$ cat src/rtl/datapath_ctrl.sv
// Multi-cycle Moore controller sequencing the register-file / shifter / ALU datapath
// for one 16-bit instruction at a time; all control outputs are registered with the state.
module datapath_ctrl #(
   parameter int unsigned IW   = 16,
   parameter int unsigned RSEL = 3
) (
   input  logic            clk,
   input  logic            rst_n,
   input  logic            s,
   input  logic [IW-1:0]   instr,
   output logic            w,
   output logic            done,
   output logic            err,
   output logic [RSEL-1:0] readnum,
   output logic [RSEL-1:0] writenum,
   output logic            write,
   output logic            loada,
   output logic            loadb,
   output logic            loadc,
   output logic            loads,
   output logic            asel,
   output logic            bsel,
   output logic [1:0]      shift,
   output logic [1:0]      ALUop,
   output logic [1:0]      vsel,
   output logic [15:0]     sximm8
);

   typedef enum logic [2:0] {
      ST_WAIT, ST_DECODE, ST_LOAD_A, ST_LOAD_B, ST_EXEC, ST_WRITE_C, ST_WRITE_IMM
   } state_t;

   localparam logic [4:0] C_MOVI = 5'b110_10;
   localparam logic [4:0] C_MOVR = 5'b110_00;
   localparam logic [4:0] C_ADD  = 5'b101_00;
   localparam logic [4:0] C_CMP  = 5'b101_01;
   localparam logic [4:0] C_AND  = 5'b101_10;
   localparam logic [4:0] C_MVN  = 5'b101_11;

   state_t      state;
   logic [IW-1:0] ir;

   logic [4:0] code;
   logic [2:0] rn, rd, rm;
   logic [1:0] sh;
   logic       is_movi, is_movr, is_add, is_cmp, is_and, is_mvn;

   function automatic logic legal(input logic [4:0] c);
      return (c == C_MOVI) || (c == C_MOVR) || (c == C_ADD) ||
             (c == C_CMP)  || (c == C_AND)  || (c == C_MVN);
   endfunction

   // Field decode of the latched instruction
   assign code    = ir[15:11];
   assign rn      = ir[10:8];
   assign rd      = ir[7:5];
   assign sh      = ir[4:3];
   assign rm      = ir[2:0];
   assign is_movi = (code == C_MOVI);
   assign is_movr = (code == C_MOVR);
   assign is_add  = (code == C_ADD);
   assign is_cmp  = (code == C_CMP);
   assign is_and  = (code == C_AND);
   assign is_mvn  = (code == C_MVN);

   assign sximm8  = {{8{ir[7]}}, ir[7:0]};
   assign bsel    = 1'b0;

   // Outputs are loaded with the values belonging to the state being entered
   always_ff @(posedge clk) begin
      w        <= 1'b0;
      done     <= 1'b0;
      err      <= 1'b0;
      write    <= 1'b0;
      loada    <= 1'b0;
      loadb    <= 1'b0;
      loadc    <= 1'b0;
      loads    <= 1'b0;
      asel     <= 1'b0;
      readnum  <= '0;
      writenum <= '0;
      shift    <= 2'b00;
      ALUop    <= 2'b00;
      vsel     <= 2'b00;
      if (!rst_n) begin
         state <= ST_WAIT;
         ir    <= '0;
         w     <= 1'b1;
      end else begin
         case (state)
            ST_WAIT: begin
               if (s) begin
                  ir    <= instr;
                  state <= ST_DECODE;
                  err   <= !legal(instr[15:11]);
               end else begin
                  w <= 1'b1;
               end
            end
            ST_DECODE: begin
               if (is_movi) begin
                  state    <= ST_WRITE_IMM;
                  write    <= 1'b1;
                  writenum <= RSEL'(rn);
                  vsel     <= 2'b01;
                  done     <= 1'b1;
               end else if (is_add || is_cmp || is_and) begin
                  state   <= ST_LOAD_A;
                  readnum <= RSEL'(rn);
                  loada   <= 1'b1;
               end else if (is_movr || is_mvn) begin
                  state   <= ST_LOAD_B;
                  readnum <= RSEL'(rm);
                  loadb   <= 1'b1;
               end else begin
                  state <= ST_WAIT;
                  w     <= 1'b1;
               end
            end
            ST_LOAD_A: begin
               state   <= ST_LOAD_B;
               readnum <= RSEL'(rm);
               loadb   <= 1'b1;
            end
            ST_LOAD_B: begin
               state <= ST_EXEC;
               shift <= sh;
               asel  <= is_movr || is_mvn;
               ALUop <= is_cmp ? 2'b01 : is_and ? 2'b10 : is_mvn ? 2'b11 : 2'b00;
               loads <= is_cmp;
               loadc <= !is_cmp;
               done  <= is_cmp;
            end
            ST_EXEC: begin
               if (is_cmp) begin
                  state <= ST_WAIT;
                  w     <= 1'b1;
               end else begin
                  state    <= ST_WRITE_C;
                  write    <= 1'b1;
                  writenum <= RSEL'(rd);
                  done     <= 1'b1;
               end
            end
            default: begin
               state <= ST_WAIT;
               w     <= 1'b1;
            end
         endcase
      end
   end

endmodule

$ cat config.mk
export PLATFORM = ihp-sg13g2
export DESIGN_NAME = datapath_ctrl
export DESIGN_NICKNAME = d
export VERILOG_FILES = /design/src/rtl/datapath_ctrl.sv
export SDC_FILE = /design/constraint.sdc
export NUM_CORES = 1
export LEC_CHECK = 0
export ABC_CLOCK_PERIOD_IN_PS = 1200
export BUFFER_PORTS_ARGS = -buffer_cell sg13g2_buf_2
export CELL_PAD_IN_SITES_DETAIL_PLACEMENT = 0
export CELL_PAD_IN_SITES_GLOBAL_PLACEMENT = 1
export CORE_ASPECT_RATIO = 0.75
export CORE_MARGIN = 35
export CORE_UTILIZATION = 41
export CTS_CLUSTER_DIAMETER = 200
export DETAILED_ROUTE_END_ITERATION = 8
export HOLD_SLACK_MARGIN = 0.1
export PLACE_DENSITY = 0.92
export SLEW_MARGIN = 5
export SYNTH_ARGS = -nofsm -noshare
export SYNTH_HDL_FRONTEND = slang
export SYNTH_SLANG_ARGS = --single-unit
$ cat constraint.sdc
create_clock -name clk -period 1.2 [get_ports clk]
set_input_delay 0.24 -clock clk [delete_from_list [all_inputs] [get_ports clk]]
set_output_delay 0.24 -clock clk [all_outputs]
set_load 0.02 [all_outputs]
==> reports/metrics.csv <==
metric,value,unit
peak supply drop,0.00547,V
TritonCTS Sinks,39,
Global Route Usage Sum,3.84,%
Worst setup EP type,register,
Total Neg Setup Slack,0,ps
R2R Path Start,ir[14],
Cell variety after synth,30,
Final GP Congestion,0.536,
Fin. Hold Viols,0,
Worst Hold Launch,instr[15],
synth top area cells,"dfrbpq_1, a21oi_1, nand3_1",
DIE AREA,26000,um^2
Wirelength per Cell,24.6,um
final setup fails,0,
data required time of the worst path,1300,ps
Post-synth top flop,dfrbpq_1,
CTS root buf,buf_4,
largest net degree at the start of global routing,9,
global-route wire length before repair,10800,um
Clk pwr share,21.3,%
total congestion overflow,0,
"Clk Latency, worst-skew pair",230,ps
RR Endpoint,writenum[2],
"Endpoint, Worst Hold",err,
CTS Buf Count,9,
Inst Count DP,287,
Mapped Avg Cell Area,16.7,um^2
"Seq/Total Area, Yosys",56.6,%
maximum fanout along the worst path,6,
Yosys top cell area share,56.6,%
drc violations,0,
status,completed,
Tap Cells,0,
initial core utilization,42.6,%
Worst-path clk slew,40,ps
Critical Path Source Type,register,
Syn Inst Count,202,
Fmax,0.919,GHz
worst-margin pin slew,284,ps
initial antenna violation count,0,
largest area contributor in the netlist,dfrbpq_1,
area delta synth->final,25.4,%
Fill cells,471,
Initial DRT Pass Iterations,4,
core area,7910,um^2
post-DP HPWL,6150,um
number of global-route vias before repair,1618,
Period minus WS final,1090,ps
Max Clock Skew,5.41,ps
post-route cell area,4230,um^2
Yosys warnings,1,
WP data arrival,1190,ps
leak pwr,244,nW
Die X,175,um
most numerous cell in the Yosys netlist,dfrbpq_1,
Synth Register Bits,39,
fin crit share,90.6,%
Pint,2.16,mW
commonest cells in the netlist,"dfrbpq_1, a21oi_1, nand3_1",
TritonCTS clock tree,built,
RSZ-0062 raised after global routing,false,
Cell Rows,20,
H-tree lvl count,3,
Hold Path Cell Cnt,2,
num ports,57,
Port-buffer cells,54,
Logic pwr share,8.3,%
R2R Setup Slk,110,ps
Via Count,1508,
Sequential Power Share,70.4,%
"Cell Count, Final, Fillers Out",299,
Hold WC Path Type,input pin to register,
routed wire length,7350,um
mapped cell area,3370,um^2
Cell Pwr Density,612,nW/um^2
max-slew violations,0,
share of post-route cells with drive strength above 1,23.4,%
Slew HR,88.7,%
max-fanout violation count,0,
Post-DRT Antenna Nets,0,
Setup CP Type,register to register,
final core utilization,53.5,%
Switching Share,16.5,%
max cap viols,0,
Detailed Route Iter0 Violations,67,
Ant. Diodes,0,
P_sw,0.428,mW
Vias/cell,5.04,
CTS Hold Bufs,0,
dpl cell area,4070,um^2
Max clock buf depth,2,
reg2reg path depth,4,
die height,149,um
Nets,319,
==> flip-flops by register name, summed over array words and instances, names as in the netlist <==
signal	cells
write	1
state	3
loadc	1
loada	1
ALUop	2
shift	2
loadb	1
readnum	3
asel	1
writenum	3
ir	16
vsel	1
w	1
err	1
done	1
loads	1
==> kinds of logic after synthesis <==
logic type	after synthesis	synth area share, %
simple gates	87	22.9
mux	1	0.538
xor+xnor	1	0.430
compound gates	38	10.9
other cells	2	0.430
buf+inv	34	8.12
flops	39	56.6
==> per-layer routing <==
layer   GRT usage, %  wire [um]
Metal5             0          9
Metal4             0         94
Metal3          7.47       3700
Metal2          7.88       3550
==> worst max-delay path, stage by stage (launching register included) <==
cell and delay, ps:
dfrbpq_1 220, nand3b_1 230, o21ai_1 290, or2_1 150, a21oi_1 70
==> layout make-up <==
| class | count | area (um^2) | area share (%) |
|---|---|---|---|
| clock inverters | 1 | 5.44 | 0.129 |
| inverters | 7 | 38.1 | 0.901 |
| tie cells | 41 | 298 | 7.04 |
| flip-flops and latches | 39 | 1910 | 45.2 |
| clock buffers | 9 | 131 | 3.09 |
| repair buffers | 75 | 662 | 15.7 |
| multi-input cells | 127 | 1180 | 28.0 |
==> layout by cell type (no fill, tap or decap), drive strengths merged <==
master / n
buf: 84
dfrbpq: 39
tiehi: 39
a21oi: 25
nand3: 23
nand2: 22
nor2: 10
inv: 8
nand2b: 7
and2: 6
nor2b: 5
or2: 5
o21ai: 5
a21o: 5
a22oi: 3
nand4: 2
nor4: 2
tielo: 2
nor3: 2
nand3b: 1
or4: 1
xor2: 1
or3: 1
mux2: 1
==> worst max-delay path by stage <==
stage                        start     endpoint
after floorplan           state[0]       ir[12]
after global placement       rst_n   readnum[0]
after detailed placement     rst_n   readnum[1]
after CTS                 state[0]   readnum[1]
after global routing        ir[13]     state[0]
final                       ir[14]  writenum[2]
==> power by group through the flow <==
stage	Sequential, mW	Clock, mW	Combinational [mW]
final	1.82	0.550	0.215
after global routing	1.82	0.628	0.240
after CTS	1.82	0.571	0.215
after detailed placement	1.84	0	0.215
after global placement	1.84	0	0.212
after floorplan	1.84	0	0.141
==> stage by stage <==
stage | hold WS (ps) | setup WS [ps] | total power [mW]
final | 161 | 112 | 2.59
after detailed placement | 277 | 49.1 | 2.06
after CTS | 154 | 88.3 | 2.61
after global routing | 150 | 42.4 | 2.69
after floorplan | 258 | 265 | 1.98
after global placement | 276 | 44.2 | 2.05
==> timing repair <==
action,CTS,global route
gates resized for setup,0,1
endpoints found under the setup margin,0,3
setup buffers,0,2
(Power assumes the default switching activity.)
